`config.mk`:
```
export PLATFORM = ihp-sg13g2
export DESIGN_NAME = rvfpm_issue_scheduler
export DESIGN_NICKNAME = d
export VERILOG_FILES = /design/src/rtl/rvfpm_issue_scheduler.sv
export SDC_FILE = /design/constraint.sdc
export NUM_CORES = 1
export LEC_CHECK = 0
export BUFFER_PORTS_ARGS = -buffer_cell sg13g2_buf_2
export CAP_MARGIN = 20
export CORE_MARGIN = 24
export CORE_UTILIZATION = 55
export DETAILED_ROUTE_END_ITERATION = 6
export PLACE_DENSITY_LB_ADDON = 0.2
export SLEW_MARGIN = 20
export SYNTH_ARGS = -nofsm -noshare
export SYNTH_HDL_FRONTEND = slang
export SYNTH_SLANG_ARGS = --single-unit
```
`constraint.sdc`:
```
create_clock -name i_ck -period 2.5 [get_ports i_ck]
set_clock_uncertainty 0.15 [all_clocks]
set_input_delay 0.625 -clock i_ck [delete_from_list [all_inputs] [get_ports i_ck]]
set_output_delay 0.625 -clock i_ck [all_outputs]
set_load 0.02 [all_outputs]
```
`src/rtl/rvfpm_issue_scheduler.sv`:
```
// Issue scheduler between the CORE-V-XIF offload port and the rvfpm execute pipeline:
// in-order issue queue, register scoreboard, shadow pipeline of in-flight ids, kill and drain.
module rvfpm_issue_scheduler #(
    parameter int  X_ID_WIDTH      = 4,
    parameter int  NUM_REGS        = 32,
    parameter int  PIPELINE_STAGES = 4,
    parameter int  QUEUE_DEPTH     = 4,
    localparam int RW              = $clog2(NUM_REGS)
) (
    input  logic                                  i_ck,
    input  logic                                  i_rst,
    input  logic                                  i_enable,
    input  logic                                  i_flush,
    input  logic                                  i_issue_valid,
    output logic                                  o_issue_ready,
    input  logic [X_ID_WIDTH-1:0]                 i_issue_id,
    input  logic [RW-1:0]                         i_issue_rd,
    input  logic [RW-1:0]                         i_issue_rs1,
    input  logic [RW-1:0]                         i_issue_rs2,
    input  logic [RW-1:0]                         i_issue_rs3,
    input  logic [2:0]                            i_issue_rs_used,
    input  logic                                  i_issue_we,
    input  logic                                  i_commit_valid,
    input  logic [X_ID_WIDTH-1:0]                 i_commit_id,
    input  logic                                  i_commit_kill,
    input  logic                                  i_pipe_stall,
    output logic                                  o_disp_valid,
    output logic [X_ID_WIDTH-1:0]                 o_disp_id,
    output logic                                  o_wb_valid,
    output logic [X_ID_WIDTH-1:0]                 o_wb_id,
    output logic [RW-1:0]                         o_wb_rd,
    output logic                                  o_busy,
    output logic                                  o_flush_done,
    output logic [QUEUE_DEPTH*X_ID_WIDTH-1:0]     o_queue_ids,
    output logic [PIPELINE_STAGES*X_ID_WIDTH-1:0] o_pipeline_ids
);

    localparam int PW   = (QUEUE_DEPTH > 1) ? $clog2(QUEUE_DEPTH) : 1;
    localparam int CW   = $clog2(QUEUE_DEPTH + 1);
    localparam int LAST = PIPELINE_STAGES - 1;

    typedef enum logic [1:0] {
        S_RUN,
        S_DRAIN,
        S_DONE
    } state_e;

    typedef struct packed {
        logic [X_ID_WIDTH-1:0] id;
        logic [RW-1:0]         rd;
        logic [RW-1:0]         rs1;
        logic [RW-1:0]         rs2;
        logic [RW-1:0]         rs3;
        logic [2:0]            rs_used;
        logic                  we;
        logic                  killed;
    } q_entry_t;

    typedef struct packed {
        logic                  valid;
        logic                  killed;
        logic [X_ID_WIDTH-1:0] id;
        logic [RW-1:0]         rd;
        logic                  we;
    } s_entry_t;

    state_e               r_state;
    state_e               w_state_nxt;
    q_entry_t             r_queue [QUEUE_DEPTH];
    s_entry_t             r_shadow [PIPELINE_STAGES];
    s_entry_t             w_shadow_mk [PIPELINE_STAGES];
    logic [PW-1:0]        r_rd_ptr;
    logic [PW-1:0]        r_wr_ptr;
    logic [CW-1:0]        r_count;
    logic [NUM_REGS-1:0]  r_sb;

    q_entry_t             w_head;
    q_entry_t             w_new;
    s_entry_t             w_disp_entry;
    logic                 w_run;
    logic                 w_kill;
    logic                 w_q_nonempty;
    logic                 w_head_live;
    logic                 w_kill_pop;
    logic                 w_hazard;
    logic                 w_pop;
    logic                 w_accept;
    logic                 w_advance;
    logic                 w_retire;
    logic                 w_shadow_any;
    logic                 w_flush_start;

    function automatic logic [PW-1:0] ptr_inc(input logic [PW-1:0] p);
        return (p == PW'(QUEUE_DEPTH - 1)) ? '0 : p + 1'b1;
    endfunction

    assign w_run         = (r_state == S_RUN);
    assign w_kill        = i_commit_valid & i_commit_kill;
    assign w_head        = r_queue[r_rd_ptr];
    assign w_q_nonempty  = (r_count != '0);
    assign w_head_live   = w_q_nonempty & ~w_head.killed;
    assign w_flush_start = w_run & i_flush;

    // Sources and WAW are checked against the registered scoreboard only; no bypass.
    always_comb begin
        w_hazard = w_head.we & r_sb[w_head.rd];
        if (w_head.rs_used[0] & r_sb[w_head.rs1]) w_hazard = 1'b1;
        if (w_head.rs_used[1] & r_sb[w_head.rs2]) w_hazard = 1'b1;
        if (w_head.rs_used[2] & r_sb[w_head.rs3]) w_hazard = 1'b1;
    end

    assign o_issue_ready = i_enable & w_run & ~i_rst & (r_count < CW'(QUEUE_DEPTH));
    assign w_accept      = i_issue_valid & o_issue_ready;
    assign o_disp_valid  = w_run & i_enable & ~i_pipe_stall & w_head_live & ~w_hazard & ~i_rst;
    assign o_disp_id     = o_disp_valid ? w_head.id : '0;
    // A killed head is discarded regardless of hazards or a stalled execute pipe.
    assign w_kill_pop    = w_run & i_enable & w_q_nonempty & w_head.killed & ~i_rst;
    assign w_pop         = o_disp_valid | w_kill_pop;
    assign w_advance     = i_enable & ~i_pipe_stall;
    assign w_retire      = w_advance & r_shadow[LAST].valid;
    assign o_wb_valid    = w_retire & ~r_shadow[LAST].killed & ~i_rst;
    assign o_wb_id       = o_wb_valid ? r_shadow[LAST].id : '0;
    assign o_wb_rd       = o_wb_valid ? r_shadow[LAST].rd : '0;
    assign o_busy        = w_q_nonempty | w_shadow_any;

    always_comb begin
        w_new         = '0;
        w_new.id      = i_issue_id;
        w_new.rd      = i_issue_rd;
        w_new.rs1     = i_issue_rs1;
        w_new.rs2     = i_issue_rs2;
        w_new.rs3     = i_issue_rs3;
        w_new.rs_used = i_issue_rs_used;
        w_new.we      = i_issue_we;
        w_new.killed  = w_kill & (i_issue_id == i_commit_id);
    end

    always_comb begin
        w_disp_entry = '0;
        if (o_disp_valid) begin
            w_disp_entry.valid  = 1'b1;
            w_disp_entry.killed = w_kill & (w_head.id == i_commit_id);
            w_disp_entry.id     = w_head.id;
            w_disp_entry.rd     = w_head.rd;
            w_disp_entry.we     = w_head.we;
        end
    end

    // NOTE: every always_comb output gets a default first, so no path can infer a latch.
    always_comb begin
        w_shadow_any = 1'b0;
        for (int i = 0; i < PIPELINE_STAGES; i++) begin
            w_shadow_mk[i] = r_shadow[i];
            if (w_kill && r_shadow[i].valid && (r_shadow[i].id == i_commit_id))
                w_shadow_mk[i].killed = 1'b1;
            w_shadow_any = w_shadow_any | r_shadow[i].valid;
        end
    end

    // NOTE: sequential state uses <= so every register samples pre-edge values.
    always_ff @(posedge i_ck) begin
        if (i_rst) begin
            r_rd_ptr <= '0;
            r_wr_ptr <= '0;
            r_count  <= '0;
        end else if (w_flush_start) begin
            r_rd_ptr <= '0;
            r_wr_ptr <= '0;
            r_count  <= '0;
        end else begin
            if (w_accept) r_wr_ptr <= ptr_inc(r_wr_ptr);
            if (w_pop)    r_rd_ptr <= ptr_inc(r_rd_ptr);
            case ({w_accept, w_pop})
                2'b10:   r_count <= r_count + 1'b1;
                2'b01:   r_count <= r_count - 1'b1;
                default: r_count <= r_count;
            endcase
        end
    end

    // NOTE: queue payload is not reset; r_count alone decides which slots hold live data.
    always_ff @(posedge i_ck) begin
        for (int i = 0; i < QUEUE_DEPTH; i++) begin
            if (w_kill && (r_queue[i].id == i_commit_id)) r_queue[i].killed <= 1'b1;
        end
        if (w_accept) r_queue[r_wr_ptr] <= w_new;
    end

    always_ff @(posedge i_ck) begin
        if (i_rst) begin
            for (int i = 0; i < PIPELINE_STAGES; i++) r_shadow[i] <= '0;
        end else if (w_advance) begin
            r_shadow[0] <= w_disp_entry;
            for (int i = 1; i < PIPELINE_STAGES; i++) r_shadow[i] <= w_shadow_mk[i-1];
        end else begin
            for (int i = 0; i < PIPELINE_STAGES; i++) r_shadow[i] <= w_shadow_mk[i];
        end
    end

    // The retiring register is released even when its instruction was killed.
    always_ff @(posedge i_ck) begin
        if (i_rst) begin
            r_sb <= '0;
        end else begin
            if (w_retire && r_shadow[LAST].we) r_sb[r_shadow[LAST].rd] <= 1'b0;
            if (o_disp_valid && w_head.we)     r_sb[w_head.rd]         <= 1'b1;
        end
    end

    always_ff @(posedge i_ck) begin
        if (i_rst) r_state <= S_RUN;
        else       r_state <= w_state_nxt;
    end

    always_comb begin
        w_state_nxt  = r_state;
        o_flush_done = 1'b0;
        case (r_state)
            S_RUN:   if (i_flush) w_state_nxt = S_DRAIN;
            S_DRAIN: if (!w_shadow_any) w_state_nxt = S_DONE;
            S_DONE: begin
                o_flush_done = ~i_rst;
                w_state_nxt  = S_RUN;
            end
            default: w_state_nxt = S_RUN;
        endcase
    end

    always_comb begin
        o_queue_ids = '0;
        for (int i = 0; i < QUEUE_DEPTH; i++) begin
            if (CW'(i) < r_count)
                o_queue_ids[i*X_ID_WIDTH +: X_ID_WIDTH] =
                    r_queue[PW'((int'(r_rd_ptr) + i) % QUEUE_DEPTH)].id;
        end
    end

    always_comb begin
        o_pipeline_ids = '0;
        for (int i = 0; i < PIPELINE_STAGES; i++) begin
            if (r_shadow[i].valid) o_pipeline_ids[i*X_ID_WIDTH +: X_ID_WIDTH] = r_shadow[i].id;
        end
    end

endmodule
```
==> impl_metrics.json <==
{
  "required_ps": 1730,
  "synth-xor-area-share": 0.0284,
  "cts_buffer_depth": 3,
  "vias_per_cell": 5.93,
  "antenna_cells": 0,
  "drc": 0,
  "hold_depth": 2,
  "power.leakage_uw": 0.884,
  "highest_layer": "Metal5",
  "finalHoldViolations": 0,
  "drt-metal2-wl_um": 21300,
  "crit_type": "register to output pin",
  "rr_worst_depth": 21,
  "worst_pin_slew_ps": 464,
  "synth_comb_area_leader": "multiplexers",
  "final_nets": 1493,
  "p_sw_uw": 1530,
  "synthesis.area_um2": 20900,
  "fp-row-count": 50,
  "initial_core_util": 0.568,
  "ioPinCount": 90,
  "period_needed_ps": 2880,
  "fin_util": 0.685,
  "endpoint": "o_disp_id[0]",
  "setup-violations-final": 6,
  "yosysWarnings": 1,
  "p_seq_frac": 0.553,
  "clk_pin_slew_ps": 30,
  "wl_per_cell_um": 28.4,
  "min_period_over_period": 1.15,
  "synth-seq-area-share": 0.484,
  "ir_worst_vdd_v": 0.0227,
  "dp.cells": 1393,
  "dr.first_iter.drc_count": 526,
  "muxShareOfSynthArea": 0.230,
  "ys.flop_type": "dfrbpq_1",
  "vias": 8617,
  "final_antenna_net_count": 0,
  "grt_pass1_vias": 8978,
  "cts_made_buffers": 31,
  "layout_common_cells": "tiehi (207), dfrbpq_1 (206), mux2_1 (133)",
  "rsz0062_at_grt": "yes",
  "max_freq_mhz": 347,
  "clkPwrFrac": 0.311,
  "yosysUniqueCellTypes": 36,
  "nWellTaps": 0,
  "port-buffer-count": 89,
  "holdWs_ps": 133,
  "synthSimpleGateAreaFrac": 0.132,
  "first_pass_iters": 5,
  "die_h_um": 243,
  "grt_pass1_wl_um": 63100,
  "rr_endpoint": "r_shadow[0][6]",
  "antenna_found_initial": 0,
  "worst_slack_ps": -385,
  "nFillCells": 1705,
  "seq_area_um2": 10100,
  "netlist_instances": 1067,
  "crit_arrival_ps": 2110,
  "internal_power_uw": 7210,
  "combPwrFrac": 0.136,
  "violations": "negative setup slack",
  "power_uw": 8740,
  "gp_congestion": 0.504,
  "syn2layout_area_growth_pct": 20.5,
  "synth_compound_area_frac": 0.0712,
  "chipWidth_um": 243,
  "htreeDepth": 2,
  "synth-seq-cells": 207,
  "critPathLaunchType": "register",
  "p_per_area_nw_per_um2": 347,
  "dp_hpwl_um": 31700,
  "r2r_slack_ps": -290,
  "route.metal3.wl_um": 18700,
  "pre_cts_ws_ps": -131,
  "cap_violations": 0,
  "core_area_um2": 36800,
  "critPathMaxFanout": 6,
  "multiInputGateArea_um2": 9690,
  "slew_violations": 0,
  "grt_max_degree": 9,
  "cts_tree": "done",
  "cp-end-kind": "output pin",
  "finalNonFillerCells": 1454,
  "run_status": "complete, but fails checks",
  "max_slew_margin": 0.815,
  "root_buffer": "buf_8",
  "drive_above_1_share": 0.118,
  "switching_share": 0.175,
  "wirelength_um": 41200,
  "min_path_type": "register to register",
  "dr_wl_metal4_um": 1200,
  "hold_buffers": 0,
  "clkSinkCount": 207,
  "synth.avg_cell_area_um2": 19.6,
  "drv_fanout": 0,
  "grt-ovfl-total": 0,
  "final_common_cell": "tiehi",
  "clock_latency_ps": 310,
  "grtUsageTotal": 0.0913,
  "dieArea_um2": 59100
}
==> synthesized netlist by cell type (all sizes together), types with 11 or more instances <==
library cell,count,area share
buf,88,0.041
inv,42,0.012
o21ai,89,0.039
nand2,126,0.044
nand2b,11,0.0048
and2,35,0.015
mux4,63,0.11
nand3,15,0.0065
xnor2,23,0.016
nor2,62,0.021
a21oi,54,0.023
nor2b,43,0.019
dfrbpq,207,0.48
nor3,15,0.0065
xor2,18,0.012
mux2,133,0.12
==> worst min path at each step <==
stage	startpoint	to	slack, ps
2_1_floorplan	r_shadow[0][1]	r_shadow[0][1]	110
3_3_place_gp	r_shadow[0][3]	r_shadow[0][3]	120
3_5_place_dp	r_shadow[0][2]	r_shadow[0][2]	130
4_1_cts	r_shadow[0][2]	r_shadow[0][2]	140
5_1_grt	r_shadow[0][2]	r_shadow[0][2]	150
6_report	r_shadow[0][2]	r_shadow[0][2]	130
==> per-stage QoR <==
step	area, um2	setup TNS, ps
detailed placement	23400	-1390
floorplan	22400	0
global route	25200	-2920
finish	25200	-1980
CTS	25100	-1930
global placement	23400	-429
==> routing by layer <==
metal   vias up  track usage
Metal1     4500            -
Metal2     3935        0.217
Metal3      180        0.153
Metal4        2      0.00140
Metal5        -            0
==> cell type report <==
type	count	share of cell area
clock inverters	1	0.000216
flip-flops and latches	207	0.402
tie cells	207	0.0596
repair buffers	235	0.0886
clock buffers	33	0.0550
inverters	42	0.0100
multi-input cells	729	0.384
==> state kept, by name, summed over array words and instances (netlist names), named ones only <==
signal	count
r_queue	116
r_shadow	48
r_sb	32
r_count	3
r_rd_ptr	2
r_state	2
r_wr_ptr	2
==> worst max-delay path, stage by stage (launching register included) <==
cell	delay [ps]
dfrbpq_2	230
buf_8	100
mux4_1	280
mux4_1	260
nand3_1	50
and2_1	100
nand4_1	140
a221oi_1	220
nand2_2	100
buf_8	100
nor2b_2	70
buf_2	90
buf_8	70
==> power by group through the flow <==
stage | Sequential [uW] | Clock, uW | Combinational, uW
final | 4830 | 2720 | 1190
after CTS | 4840 | 2740 | 1150
after detailed placement | 4870 | 0 | 1130
after floorplan | 4830 | 0 | 909
after global routing | 4850 | 2850 | 1260
after global placement | 4870 | 0 | 1110
==> what timing repair did <==
item	4_1_cts	5_1_grt
pin swaps	7	7
setup buffers	24	7
endpoints found under the hold margin	0	0
gates resized for setup	12	10
setup endpoints to repair	31	13
==> cells by family after synthesis <==
kind of cell    count (synthesis)
buf+inv                       130
other cells                     1
compound gates                158
mux                           196
xor+xnor                       41
flops                         207
simple gates                  334
Note: power is estimated with default switching activity, not from simulation.
